`src/rtl/dht11_read_ctrl_if.sv`:
```
// Handshake/data bundle between a DHT11 read controller and its requester/sensor side.
// slave = controller view, master = requester/line side view.
interface dht11_read_ctrl_if;
  logic        tick_1us;
  logic        start;
  logic        dht_in;
  logic        dht_oe;
  logic        busy;
  logic        valid;
  logic        error;
  logic [1:0]  err_code;
  logic [15:0] humidity;
  logic [15:0] temperature;

  modport master (
    output tick_1us, start, dht_in,
    input  dht_oe, busy, valid, error, err_code, humidity, temperature
  );

  modport slave (
    input  tick_1us, start, dht_in,
    output dht_oe, busy, valid, error, err_code, humidity, temperature
  );
endinterface

```
`src/rtl/dht11_read_ctrl.sv`:
```
// DHT11 single-read sequencer: start pulse, response check, 40-bit pulse-width capture; DHT_CHECKSUM_EN enables checksum reject.
// Latency: START_LOW_US plus the sensor frame; valid/error pulse one cycle after CHECK or a wait timeout.
// Backpressure: none; start is accepted only in IDLE and ignored while busy.
module dht11_read_ctrl #(
  parameter int START_LOW_US  = 18000,
  parameter int TIMEOUT_US    = 200,
  parameter int BIT_THRESH_US = 40
) (
  input  logic             i_clk,
  input  logic             i_reset_n,
  dht11_read_ctrl_if.slave bus
);

  localparam logic [15:0] C_START_LOW = 16'(START_LOW_US);
  localparam logic [15:0] C_TIMEOUT   = 16'(TIMEOUT_US);
  localparam logic [15:0] C_THRESH    = 16'(BIT_THRESH_US);

  typedef enum logic [3:0] {
    S_IDLE, S_START_LOW, S_WAIT_RESP, S_RESP_LOW, S_RESP_HIGH,
    S_BIT_LOW, S_BIT_HIGH, S_CHECK, S_DONE, S_ERR
  } state_t;

  state_t      r_state;
  state_t      w_next_wait;
  logic        r_sync1, r_sync2, r_line_q;
  logic        w_rise, w_fall, w_edge_hit, w_bit, w_sum_ok;
  logic [15:0] r_us_cnt;
  logic [5:0]  r_bit_cnt;
  logic [39:0] r_data;
  logic        r_dht_oe, r_busy, r_valid, r_error;
  logic [1:0]  r_err_code;
  logic [15:0] r_hum, r_temp;

  // Synchronizer resets high (released line) so reset never fakes an edge.
  always_ff @(posedge i_clk or negedge i_reset_n) begin
    if (!i_reset_n) begin
      r_sync1  <= 1'b1;
      r_sync2  <= 1'b1;
      r_line_q <= 1'b1;
    end else begin
      r_sync1  <= bus.dht_in;
      r_sync2  <= r_sync1;
      r_line_q <= r_sync2;
    end
  end

  // Waits act on transitions, so the stale low left by our own start pulse is not taken as the response.
  assign w_rise = r_sync2 & ~r_line_q;
  assign w_fall = ~r_sync2 & r_line_q;
  assign w_bit  = (r_us_cnt > C_THRESH);

  always_comb begin
    w_edge_hit  = 1'b0;
    w_next_wait = S_IDLE;
    case (r_state)
      S_WAIT_RESP: begin w_edge_hit = w_fall; w_next_wait = S_RESP_LOW;  end
      S_RESP_LOW:  begin w_edge_hit = w_rise; w_next_wait = S_RESP_HIGH; end
      S_RESP_HIGH: begin w_edge_hit = w_fall; w_next_wait = S_BIT_LOW;   end
      S_BIT_LOW:   begin w_edge_hit = w_rise; w_next_wait = S_BIT_HIGH;  end
      S_BIT_HIGH: begin
        w_edge_hit  = w_fall;
        w_next_wait = (r_bit_cnt == 6'd39) ? S_CHECK : S_BIT_LOW;
      end
      default: begin end
    endcase
  end

`ifdef DHT_CHECKSUM_EN
  logic [7:0] w_sum;
  assign w_sum    = r_data[39:32] + r_data[31:24] + r_data[23:16] + r_data[15:8];
  assign w_sum_ok = (w_sum == r_data[7:0]);
`else
  logic w_unused_b4;
  assign w_unused_b4 = ^r_data[7:0];
  assign w_sum_ok    = 1'b1;
`endif

  always_ff @(posedge i_clk or negedge i_reset_n) begin
    if (!i_reset_n) begin
      r_state    <= S_IDLE;
      r_us_cnt   <= 16'd0;
      r_bit_cnt  <= 6'd0;
      r_data     <= 40'd0;
      r_dht_oe   <= 1'b0;
      r_busy     <= 1'b0;
      r_valid    <= 1'b0;
      r_error    <= 1'b0;
      r_err_code <= 2'b00;
      r_hum      <= 16'd0;
      r_temp     <= 16'd0;
    end else begin
      r_valid <= 1'b0;
      r_error <= 1'b0;
      // Any state change below overrides this, so a tick on a transition cycle is dropped.
      if (bus.tick_1us && (r_us_cnt != 16'hFFFF))
        r_us_cnt <= r_us_cnt + 16'd1;

      case (r_state)
        S_IDLE: begin
          if (bus.start) begin
            r_state    <= S_START_LOW;
            r_us_cnt   <= 16'd0;
            r_dht_oe   <= 1'b1;
            r_busy     <= 1'b1;
            r_err_code <= 2'b00;
          end
        end
        S_START_LOW: begin
          if (r_us_cnt >= C_START_LOW) begin
            r_state  <= S_WAIT_RESP;
            r_us_cnt <= 16'd0;
            r_dht_oe <= 1'b0;
          end
        end
        S_WAIT_RESP, S_RESP_LOW, S_RESP_HIGH, S_BIT_LOW, S_BIT_HIGH: begin
          if (w_edge_hit) begin
            r_state  <= w_next_wait;
            r_us_cnt <= 16'd0;
            if (r_state == S_RESP_HIGH)
              r_bit_cnt <= 6'd0;
            if (r_state == S_BIT_HIGH) begin
              r_data    <= {r_data[38:0], w_bit};
              r_bit_cnt <= r_bit_cnt + 6'd1;
            end
          end else if (r_us_cnt >= C_TIMEOUT) begin
            r_state    <= S_ERR;
            r_us_cnt   <= 16'd0;
            r_err_code <= 2'b01;
            r_error    <= 1'b1;
          end
        end
        S_CHECK: begin
          r_us_cnt <= 16'd0;
          if (w_sum_ok) begin
            r_state <= S_DONE;
            r_hum   <= r_data[39:24];
            r_temp  <= r_data[23:8];
            r_valid <= 1'b1;
          end else begin
            r_state    <= S_ERR;
            r_err_code <= 2'b10;
            r_error    <= 1'b1;
          end
        end
        S_DONE, S_ERR: begin
          r_state  <= S_IDLE;
          r_us_cnt <= 16'd0;
          r_busy   <= 1'b0;
        end
        default: begin
          r_state  <= S_IDLE;
          r_dht_oe <= 1'b0;
          r_busy   <= 1'b0;
        end
      endcase
    end
  end

  assign bus.dht_oe      = r_dht_oe;
  assign bus.busy        = r_busy;
  assign bus.valid       = r_valid;
  assign bus.error       = r_error;
  assign bus.err_code    = r_err_code;
  assign bus.humidity    = r_hum;
  assign bus.temperature = r_temp;

endmodule

```
`src/flat_wrapper.sv`:
```
// flat-port wrapper written by rule: the top's interface ports become plain ports
module dht11_read_ctrl_flat 
#(
  parameter int START_LOW_US  = 18000,
  parameter int TIMEOUT_US    = 200,
  parameter int BIT_THRESH_US = 40
)
  (i_clk, i_reset_n, bus_tick_1us, bus_start, bus_dht_in, bus_dht_oe, bus_busy, bus_valid, bus_error, bus_err_code, bus_humidity, bus_temperature);
  dht11_read_ctrl_if bus_i ();
  input  logic i_clk;
  input  logic i_reset_n;
  input wire logic [$bits(bus_i.tick_1us)-1:0] bus_tick_1us;
  input wire logic [$bits(bus_i.start)-1:0] bus_start;
  input wire logic [$bits(bus_i.dht_in)-1:0] bus_dht_in;
  output wire logic [$bits(bus_i.dht_oe)-1:0] bus_dht_oe;
  output wire logic [$bits(bus_i.busy)-1:0] bus_busy;
  output wire logic [$bits(bus_i.valid)-1:0] bus_valid;
  output wire logic [$bits(bus_i.error)-1:0] bus_error;
  output wire logic [$bits(bus_i.err_code)-1:0] bus_err_code;
  output wire logic [$bits(bus_i.humidity)-1:0] bus_humidity;
  output wire logic [$bits(bus_i.temperature)-1:0] bus_temperature;
  assign bus_i.tick_1us = bus_tick_1us;
  assign bus_i.start = bus_start;
  assign bus_i.dht_in = bus_dht_in;
  assign bus_dht_oe = bus_i.dht_oe;
  assign bus_busy = bus_i.busy;
  assign bus_valid = bus_i.valid;
  assign bus_error = bus_i.error;
  assign bus_err_code = bus_i.err_code;
  assign bus_humidity = bus_i.humidity;
  assign bus_temperature = bus_i.temperature;
  dht11_read_ctrl #(.START_LOW_US(START_LOW_US), .TIMEOUT_US(TIMEOUT_US), .BIT_THRESH_US(BIT_THRESH_US)) u_core (.i_clk(i_clk), .i_reset_n(i_reset_n), .bus(bus_i));
endmodule
```
`config.mk`:
```
export PLATFORM = asap7
export DESIGN_NAME = dht11_read_ctrl_flat
export DESIGN_NICKNAME = d
export VERILOG_FILES = /design/src/rtl/dht11_read_ctrl_if.sv /design/src/rtl/dht11_read_ctrl.sv /design/src/flat_wrapper.sv
export SDC_FILE = /design/constraint.sdc
export NUM_CORES = 1
export LEC_CHECK = 0
export BUFFER_PORTS_ARGS = -buffer_cell BUFx2_ASAP7_75t_R
export CAP_MARGIN = 0
export CORE_ASPECT_RATIO = 0.5
export CORE_MARGIN = 1.2
export CORE_UTILIZATION = 50
export CORNER = BC
export CTS_CLUSTER_DIAMETER = 40
export CTS_CLUSTER_SIZE = 14
export DETAILED_ROUTE_END_ITERATION = 8
export HOLD_SLACK_MARGIN = 10.0
export PLACE_DENSITY = 0.73
export REMOVE_ABC_BUFFERS = 1
export SETUP_SLACK_MARGIN = 40.0
export SLEW_MARGIN = 10
export SYNTH_ARGS = -nofsm -noshare
export SYNTH_HDL_FRONTEND = slang
export SYNTH_SLANG_ARGS = --single-unit
```
`constraint.sdc`:
```
# times in ps, capacitances in fF
create_clock -name i_clk -period 210 [get_ports i_clk]
set_input_delay 63 -clock i_clk [delete_from_list [all_inputs] [get_ports i_clk]]
set_output_delay 63 -clock i_clk [all_outputs]
set_load 1 [all_outputs]
```
Word-level counts from Yosys, hierarchy flattened
Index checks and enable logic that the tools add are counted.

Add/subtract/negate cells: 2. Magnitude comparators: 3. Equal/unequal tests: 16. Mux-type cells: 28. Bitwise gates (word level): 6. Reductions and logical operators: 16.

Operator list (number): 16-bit two-way mux (5); 16-bit case mux with 4 select lines (1); 4-bit case mux with 5 select lines (1); 16-bit by 1-bit adder with 16-bit output (second input constant) (1); 4-bit by 3-bit == test with 1-bit output (second input constant) (4); 16-bit by 15-bit greater-or-equal comparator with 1-bit output (second input constant) (1); 16-bit by 8-bit greater-or-equal comparator with 1-bit output (second input constant) (1); 16-bit by 6-bit greater-than comparator with 1-bit output (second input constant) (1); 4-bit two-way mux (4); 16-bit != test (second input constant) (1); 4-bit case mux with 4 select lines (1); 6-bit two-way mux (2); 3-bit AND reduction (4); 4-bit by 2-bit == test with 1-bit output (second input constant) (2); 4-bit == test (second input constant) (2); 2-bit two-way mux (4); 8-bit OR reduction (1); 7-bit OR reduction (1); 6-bit by 1-bit adder with 6-bit output (second input constant) (1); 6-bit == test (second input constant) (1); 1-bit two-way mux (6); 3-bit OR reduction (2); 5-bit OR reduction (1); 4-bit by 1-bit == test with 1-bit output (second input constant) (1); other kinds (14) (22).

Bits in registers: 107. Bits of input ports: 5. Output and inout port bits: 38. Word-level logic and storage cells: 85.

Depth between registers and ports, before layout
Gate-level depths: netlist (run 1).

Word-level depth: 6. Mapped depth: 8. Depth with buffers taken out: 6.

Least setup slack after synthesis (run 1)
No wires, ideal clock.

Path type: register to register. Start point: register u_core.r_us_cnt[6]. End point: register u_core.r_us_cnt[14]. Setup time: 14.6 ps. Arrival: 215.4 ps. Required time: 195.4 ps. Setup slack: -20.0 ps. Stages on the path, launching flop included: 8. Buffers on the path: 1. Clock period less this slack: 230.0 ps. Cells stage by stage: DFFASRHQNx1 -> BUFx4f -> OR5x1 -> OR2x2 -> OR3x1 -> OR4x1 -> XOR2x2 -> AND2x4.

Word-level cells in the longest chain between the ends: 6. Elaborated cells on any way between the ends: 11. Those cells by class: 1 x add/sub; 2 x order compare; 1 x eq/ne; 6 x mux; 1 x reduce/logical.

RTL lines: start, declared (line dht11_read_ctrl.sv:27) `logic [15:0] r_us_cnt;`; start signal, assigned (line dht11_read_ctrl.sv:96) `r_us_cnt <= r_us_cnt + 16'd1;`; branches (longest 5 deep; another with 16-bit by 1-bit adder with 16-bit output); 16-bit case mux with 4 select lines * (line dht11_read_ctrl.sv:98) `case (r_state)`.

Mark *: on every way between the ends. A chain may end at the register's enable or synchronous reset.

Worst setup path in the final report (run 1)
Start point: register u_core.r_state[1]. End point: register u_core.r_state[1].

Word-level cells in the longest chain between the ends: 5. Elaborated cells on any way between the ends: 19. Those cells by class: 10 x eq/ne; 4 x mux; 5 x reduce/logical.

RTL lines: start, declared (line dht11_read_ctrl.sv:23) `state_t r_state;`; start signal, assigned (line dht11_read_ctrl.sv:117) `r_state <= w_next_wait;`; 4-bit by 2-bit == test with 1-bit output or 4-bit by 3-bit == test with 1-bit output (tied branches) (line dht11_read_ctrl.sv:55, dht11_read_ctrl.sv:98); 3-bit OR reduction (no source line) or 2-bit OR reduction (tied branches); 1-bit case mux with 2 select lines (line dht11_read_ctrl.sv:55) `case (r_state)`; 4-bit two-way mux or 3-bit by 1-bit != test with 1-bit output (tied branches); 4-bit case mux with 4 select lines or 3-bit AND reduction (tied branches).

Several ways; a longest one is shown, not always the timed one.

==> reports/qor.yml, run 1 <==
critPathLaunch: "u_core.r_state[1]$_DFFE_PN0P_"
setup_viol: 0
layout_common_cells: "BUFx3, DFFASRHQNx1, TIEHIx1, AND3x1, INVx1"
fin_cells: 796
avgSynthCellArea_um2: 0.1538
wl_per_cell_um: 1.800
yosys_warnings: 1
die_w_um: 19.53
p_per_area_nw_per_um2: 31770
fin_worst_skew_ps: 5.375
cts-htree-levels: 3
cts_tree: "built"
period_share_pct: 99.05
cap_violations: 0
place_area_um2: 84.80
numPortBuffers: 41
num_io_pins: 43
m3_usage_pct: 15.96
antennaDiodeCount: 0
grt_max_degree: 47
hold_viol_final: 0
ant_nets: 0
yosysSeqAreaShare_pct: 54.76
drive_gt1_share_pct: 37.60
overflow: 0
grtUsagem2_pct: 19.13
routabilityCongestion: 0.5581
final_common_cell: "BUFx3"
drt_drc_violations_left: 0
dp_cells: 697
power_leakage_nw: 58.92
clkLatencyLatePin_ps: 52
start_util_pct: 51.38
syn2layout_area_growth_pct: 35.37
peakVddDrop_mv: 7.731
m4_usage_pct: 2.221
syn_inst: 477
cp-start-kind: "flip-flop"
die_h_um: 10.97
dieArea_um2: 214.2
worstHoldStart: "bus_dht_in"
rows: 31
r2r_start: "u_core.r_state[1]$_DFFE_PN0P_"
nets: 734
grt_pass1_wl_um: 2272
timing.hold.ws_ps: 20.37
fmax_mhz: 4808
fin_crit_ps: 208.0
viasPerCell: 6.686
cts_buffers: 9
worstPathRequired_ps: 249
dr_total_vias: 5322
holdCritPathClass: "input pin to flip-flop"
rsz0062_at_grt: "true"
worstMarginPinSlew_ps: 95.71
crit_path_max_fanout: 4
drtPass1Iterations: 4
slew-limit-headroom_pct: 70.09
cts.sinks: 106
clockRootBuffer: "BUFx4"
drt_iter0_drc: 158
clkTransAtPathRegs_ps: 24
ys_types: 32
fin_area_um2: 99.33
cp.arrival_ps: 247
wl_um: 1433
first_global_vias: 4770
gr-usage-all-layers_pct: 7.956
cts.path.max_buffers: 2
postLayoutCoreUtil_pct: 69.55
synth_area_um2: 73.38
finalMaxSlewViolations: 0
core-area_um2: 142.8
cp-end-kind: "flip-flop"
crit_type: "flip-flop to flip-flop"
status: "completed"
global_route.peak_usage_layer: "M2"
ys_ff_latch: 106
dpl.hpwl_um: 829.5
[area by class of cell]
class / count / area [um2]
Clock buffer: 11 / 1.327
Inverter: 57 / 2.668
Timing Repair Buffer: 166 / 17.90
Tie cell: 107 / 4.680
Fill cell: 681 / 43.49
Timing Repair inverter: 1 / 0.1166
Tap cell: 62 / 1.808
Clock inverter: 5 / 0.9477
Multi-Input combinational cell: 281 / 29.70
Sequential cell: 106 / 40.18
[power breakdown]
part	internal, mW	switching, mW	total [mW]
logic	0.812	0.610	1.42
registers	1.03	0.254	1.28
clock network	0.178	0.273	0.451
[cells by family (layout without fill, tap and decap cells)]
group	count (synthesis)	count (layout)	synth area share, %
XOR/XNOR	8	8	1.748
AO/OA/AOI/OAI	115	115	17.15
other	2	107	0.1192
buffers and inverters	89	240	6.696
AND/OR/NAND/NOR	157	158	19.53
flip-flops	106	106	54.76
[state kept, by name, summed over array words and instances (netlist names)]
register,cells
u_core.bus.busy,1
u_core.bus.dht_oe,1
u_core.bus.err_code,1
u_core.bus.error,1
u_core.bus.humidity,16
u_core.bus.temperature,16
u_core.bus.valid,1
u_core.r_bit_cnt,6
u_core.r_data,40
u_core.r_line_q,1
u_core.r_state,4
u_core.r_sync1,1
u_core.r_sync2,1
u_core.r_us_cnt,16
[path summary, 6_finish.rpt]
path	to	slack, ps	cells past startpoint
setup / recovery	u_core.r_state[1]$_DFFE_PN0P_	2	7
hold / removal	u_core.r_sync1$_DFF_PN1_	20	2
setup reg to reg	u_core.r_state[1]$_DFFE_PN0P_	2	7
hold reg to reg	u_core.r_sync2$_DFF_PN1_	31	1
max in group asynchronous	u_core.r_data[2]$_DFFE_PN0P_	128	2
min in group asynchronous	u_core.r_bit_cnt[5]$_DFFE_PN0P_	24	1
[critical path, cell delays in order, from the launching register on]
cell and delay, ps:
DFFASRHQNx1 61, BUFx3 24, XOR2x2 26, AND4x1 21, OA21x2 19, AO22x1 16
AO21x1 14, OA21x2 15
[timing repair]
action / 4_1_cts / 5_1_grt
hold buffers: 1 / 0
gates resized for setup: 107 / 28
endpoints found under the setup margin: 138 / 139
setup buffers: 47 / 16
cloned: 15 / 4
pin swaps: 40 / 17
hold endpoints to repair: 1 / 0
[per-stage QoR]
stage,total power [mW],setup WS (ps),TNS [ps]
global route,3.258,-2.663,-7.419
CTS,3.036,5.811,0
detailed placement,2.309,-4.957,-8.196
global placement,2.299,-3.267,-4.071
finish,3.156,1.997,0
floorplan,2.003,-193.1,-12663
[per-layer routing]
layer / vias to the layer above / wire [um]
M4: 36 / 145
M6: 0 / 0
M2: 3014 / 538
M1: 1979 / -
M5: 0 / 25
M3: 293 / 724
M7: - / 0
[Yosys cell counts]
library cell  number  area share (%)
DFFASRHQNx1      106              55
INVx1             57             3.4
AND3x1            55             6.6
NAND2x1           45             5.4
OA21x2            43             6.0
AOI21x1           41             6.5
BUFx2             28             2.8
AO21x1            13             1.5
NOR2x1            12             1.4
AND2x2             9             1.1
OAI21x1            9             1.4
OR2x2              7            0.83
OR3x1              7            0.83
AND4x1             6            0.83
OR4x1              5            0.70
XOR2x2             5             1.1
AND5x1             4            0.64
OR5x1              4            0.64
BUFx3              3            0.36
XNOR2x2            3            0.66
AO22x1             2            0.36
NAND3x1            2            0.44
OA211x2            2            0.32
AND2x4             1            0.20
AO221x1            1            0.20
AO32x1             1            0.16
AOI211x1           1            0.24
BUFx4f             1            0.16
OA33x2             1            0.20
OAI22x1            1            0.20
TIEHIx1            1           0.060
TIELOx1            1           0.060
No activity file was read; power rests on OpenSTA's default activity.
==> run 2: changes to the inputs <==
--- a/config.mk
+++ b/config.mk
@@ -6,9 +6,8 @@
 export NUM_CORES = 1
 export LEC_CHECK = 0
 export BUFFER_PORTS_ARGS = -buffer_cell BUFx2_ASAP7_75t_R
-export CAP_MARGIN = 0
+export CAP_MARGIN = 20
 export CORE_ASPECT_RATIO = 0.5
-export CORE_MARGIN = 1.2
 export CORE_UTILIZATION = 50
 export CORNER = BC
 export CTS_CLUSTER_DIAMETER = 40
==> run 2 against run 1 <==
  * Non-clock buffer count shrank 8
  * Critical path type unchanged
  * Sequential share of layout area grew 0.45 points
  * Critical endpoint is now u_core.r_us_cnt[9]$_DFF_PN0_
  * First-iteration DRC count shrank 38%
  * Sequential power is essentially flat
  * Utilization shrank 0.77 points
==> reports/qor.yml, run 2 (same netlist as run 1, synthesis figures left out) <==
final_common_cell: "BUFx3"
rsz0062_at_grt: "true"
route.m3.wl_um: 761
clkLatencyLatePin_ps: 51
antennaDiodeCount: 0
cp-start-kind: "flip-flop"
pre_cts_ws_ps: -4.710
core-area_um2: 142.8
cts-htree-levels: 3
nets: 725
viasPerCell: 6.742
first_global_vias: 4794
slew-limit-headroom_pct: 74.32
period_share_pct: 97.69
gr-usage-all-layers_pct: 8.476
fin_cells: 786
syn2layout_area_growth_pct: 33.88
timing.hold.ws_ps: 18.07
fin_crit_ps: 205.1
dr_total_vias: 5299
crit_path_max_fanout: 3
status: "completed"
dieArea_um2: 202.1
largest_register_ffs: 40
postLayoutCoreUtil_pct: 68.78
cap_violations: 0
holdCritPathClass: "input pin to async pin"
grt_max_degree: 47
tns_ps: 0
worstMarginPinSlew_ps: 82.19
dpl.hpwl_um: 838.2
grt_pass1_wl_um: 2235
cp.arrival_ps: 243
hold_viol_final: 0
wl_m2_um: 516
cp-end-kind: "flip-flop"
die_w_um: 19.13
p_per_area_nw_per_um2: 31090
ant_nets: 0
fmax_mhz: 4875
wl_um: 1429
cts.sinks: 106
cts_tree: "built"
power_leakage_nw: 58.93
wl_per_cell_um: 1.818
clockRootBuffer: "BUFx4"
setup_ws_ps: 4.856
finalMaxSlewViolations: 0
drive_gt1_share_pct: 35.22
drt_iter0_drc: 98
peakVddDrop_mv: 8.325
fin_worst_skew_ps: 4.270
cts.path.max_buffers: 2
routabilityCongestion: 0.5758
setup_viol: 0
top_register: "u_core.r_data"
cts_buffers: 9
dp_cells: 696
die_h_um: 10.57
rows: 31
drt_drc_violations_left: 0
highest_layer: "M5"
crit_type: "flip-flop to flip-flop"
overflow: 0
num_io_pins: 43
numPortBuffers: 41
worstPathRequired_ps: 248
layout_common_cells: "BUFx3, DFFASRHQNx1, TIEHIx1, AND3x1, INVx1"
drtPass1Iterations: 2
m4_wirelength_um: 123
start_util_pct: 51.38
clkTransAtPathRegs_ps: 24
run 2: metal layers:
| layer | vias to the layer above | track usage, % |
|---|---|---|
| M4 | 35 | 2.331 |
| M3 | 304 | 17.94 |
| M6 | 0 | 0 |
| M1 | 1960 | - |
| M5 | 0 | 1.788 |
| M2 | 3000 | 19.21 |
| M7 | - | 0 |
run 2: area by class of cell:
| class | instances | area (um2) |
|---|---|---|
| Clock inverter | 6 | 1.050 |
| Timing Repair Buffer | 158 | 18.01 |
| Fill cell | 725 | 44.59 |
| Sequential cell | 106 | 40.18 |
| Inverter | 57 | 2.610 |
| Tap cell | 62 | 1.808 |
| Tie cell | 107 | 4.680 |
| Multi-Input combinational cell | 281 | 28.99 |
| Clock buffer | 9 | 0.9185 |
run 2: through the flow:
| step | cell area, um2 | total power, mW |
|---|---|---|
| 2_1_floorplan | 75.55 | 2.003 |
| 3_3_place_gp | 84.59 | 2.301 |
| 3_5_place_dp | 84.59 | 2.314 |
| 4_1_cts | 94.52 | 2.940 |
| 5_1_grt | 98.24 | 3.151 |
| 6_report | 98.24 | 3.054 |
run 2: path summary, 6_finish.rpt:
| path | endpoint | cells after the start | slack, ps | from |
|---|---|---|---|---|
| min | u_core.r_bit_cnt[3]$_DFFE_PN0P_ | 1 | 18 | i_reset_n |
| min in group i_clk | u_core.r_sync1$_DFF_PN1_ | 2 | 20 | bus_dht_in |
| max | u_core.r_us_cnt[9]$_DFF_PN0_ | 7 | 5 | u_core.r_us_cnt[12]$_DFF_PN0_ |
| min reg2reg | u_core.r_sync2$_DFF_PN1_ | 1 | 31 | u_core.r_sync1$_DFF_PN1_ |
| max reg2reg | u_core.r_us_cnt[9]$_DFF_PN0_ | 7 | 5 | u_core.r_us_cnt[12]$_DFF_PN0_ |
| max in group asynchronous | u_core.r_data[8]$_DFFE_PN0P_ | 2 | 133 | i_reset_n |
run 2: critical path, cell delays in order (launching register included):
cell         delay (ps)
DFFASRHQNx1          49
BUFx3                17
OR5x1                19
NOR2x1               15
OR5x1                42
NOR2x1               14
XNOR2x2              23
AND2x2               14
run 2: power by group:
| part | internal [mW] | leakage (nW) | switching [mW] |
|---|---|---|---|
| Combinational | 0.785 | 46.7 | 0.595 |
| Clock | 0.129 | 1.18 | 0.278 |
| Sequential | 1.03 | 11.1 | 0.239 |
run 2: timing repair:
| action | 4_1_cts | 5_1_grt |
|---|---|---|
| endpoints found under the setup margin | 139 | 139 |
| cloned | 12 | 4 |
| pin swaps | 38 | 21 |
| hold buffers | 1 | 0 |
| gates resized for setup | 89 | 32 |
| hold endpoints to repair | 1 | 0 |
| setup buffers | 41 | 17 |
==> run 3: changes to the inputs <==
--- a/config.mk
+++ b/config.mk
@@ -14,7 +14,7 @@
 export CTS_CLUSTER_SIZE = 14
 export DETAILED_ROUTE_END_ITERATION = 8
 export HOLD_SLACK_MARGIN = 10.0
-export PLACE_DENSITY = 0.73
+export PLACE_DENSITY = 0.75
 export REMOVE_ABC_BUFFERS = 1
 export SETUP_SLACK_MARGIN = 40.0
 export SLEW_MARGIN = 10
==> run 3 against run 2 <==
  * First-iteration DRC count is 34% higher
  * Worst hold slack worse by 2.7 ps
  * Highest routed layer unchanged
  * Combinational power is 3% higher
  * Flip-flop and latch count stayed put
==> reports/qor.yml, run 3 (same netlist as run 1, synthesis figures left out) <==
crit_type: "flip-flop to flip-flop"
status: "completed"
fmax_mhz: 4798
fillCellCount: 681
die_h_um: 10.57
largest_register_ffs: 40
peakVddDrop_mv: 7.149
cts-htree-levels: 3
power_leakage_nw: 61.47
num_io_pins: 43
cap_violations: 0
finalPower_mw: 3.180
setup_viol: 0
cp.arrival_ps: 248
drtPass1Iterations: 4
clkTransAtPathRegs_ps: 25
cp-start-kind: "flip-flop"
overflow: 0
m4_usage_pct: 2.681
slew-limit-headroom_pct: 76.81
period_share_pct: 99.24
worstPathRequired_ps: 249
multi_input_area_um2: 30.27
grt_max_degree: 47
finalMaxSlewViolations: 0
die_w_um: 19.13
viasPerCell: 6.702
reg2reg_slack_ps: 2
holdCritPathClass: "input pin to async pin"
clockRootBuffer: "BUFx4"
dr_total_vias: 5328
tns_ps: 0
fin_crit_ps: 208.4
grt_pass1_wl_um: 2277
hold_viol_final: 0
antennaDiodeCount: 0
cts.path.max_buffers: 2
m3_usage_pct: 18.13
postLayoutCoreUtil_pct: 70.68
cts.sinks: 106
grtUsagem2_pct: 19.52
dpl.hpwl_um: 833.4
layout_common_cells: "BUFx3, DFFASRHQNx1, TIEHIx1, INVx1, AND3x1"
drive_gt1_share_pct: 38.74
clkLatencyLatePin_ps: 52
wl_per_cell_um: 1.815
cp-end-kind: "flip-flop"
routabilityCongestion: 0.5770
drt_iter0_drc: 131
crit_path_max_fanout: 4
wl_um: 1443
rows: 31
drt_drc_violations_left: 0
start_util_pct: 51.38
top_register: "u_core.r_data"
seqCellArea_um2: 40.18
core-area_um2: 142.8
rsz0062_at_grt: "true"
numPortBuffers: 41
cts_tree: "built"
gr-usage-all-layers_pct: 8.650
syn2layout_area_growth_pct: 37.57
global_route.peak_usage_layer: "M2"
worstMarginPinSlew_ps: 74.21
p_per_area_nw_per_um2: 31500
ant_nets: 0
cts_buffers: 9
fin_worst_skew_ps: 4.359
final_common_cell: "BUFx3"
dieArea_um2: 202.1
nets: 733
first_global_vias: 4875
[run 3: timing repair]
action | in CTS | in global routing
pin swaps | 40 | 24
setup buffers | 48 | 16
endpoints found under the hold margin | 1 | 0
cloned | 13 | 3
setup endpoints to repair | 138 | 139
hold buffers | 1 | 0
gates resized for setup | 109 | 39
[run 3: area by class of cell]
cell class / count / share of cell area, %
flip-flops and latches: 106 / 39.80
multi-input cells: 281 / 29.98
repair buffers: 166 / 18.53
tie cells: 107 / 4.636
inverters: 57 / 2.585
well taps: 62 / 1.791
clock inverters: 6 / 1.531
clock buffers: 10 / 1.141
[run 3: stage by stage]
stage,hold slack [ps],area (um2),cells,setup WS [ps]
2_1_floorplan,30.83,75.55,550,-193.1
3_3_place_gp,31.04,84.71,698,-3.436
3_5_place_dp,31.05,84.71,698,-3.911
4_1_cts,14.30,96.85,776,4.049
5_1_grt,13.34,101.0,795,-1.349
6_report,15.40,101.0,795,1.600
[run 3: final timing paths]
path / startpoint / to / cells past startpoint
min in group i_clk: bus_dht_in / u_core.r_sync1$_DFF_PN1_ / 2
setup reg to reg: u_core.r_us_cnt[8]$_DFF_PN0_ / u_core.r_us_cnt[14]$_DFF_PN0_ / 6
hold reg to reg: u_core.r_sync1$_DFF_PN1_ / u_core.r_sync2$_DFF_PN1_ / 1
setup / recovery: u_core.r_us_cnt[8]$_DFF_PN0_ / u_core.r_us_cnt[14]$_DFF_PN0_ / 6
hold / removal: i_reset_n / u_core.r_state[2]$_DFFE_PN0P_ / 1
max in group asynchronous: i_reset_n / u_core.r_us_cnt[9]$_DFF_PN0_ / 2
[run 3: per-layer routing]
metal,routed length (um),vias up
M4,142,45
M2,509,2979
M7,0,-
M6,0,0
M1,-,1977
M3,752,327
M5,39,0
[run 3: power by group]
group	switching [mW]	internal (mW)	total (mW)	leakage (nW)
Clock	0.298	0.168	0.466	1.54
Sequential	0.268	1.03	1.30	11.1
Combinational	0.606	0.811	1.42	48.9
[run 3: worst max-delay path, cell delays in order (launching register included)]
cell and delay [ps]:
DFFASRHQNx1 52, OR5x1 35, OR2x2 20, OR3x1 22, OR4x1 28, XOR2x2 26
AND2x4 13
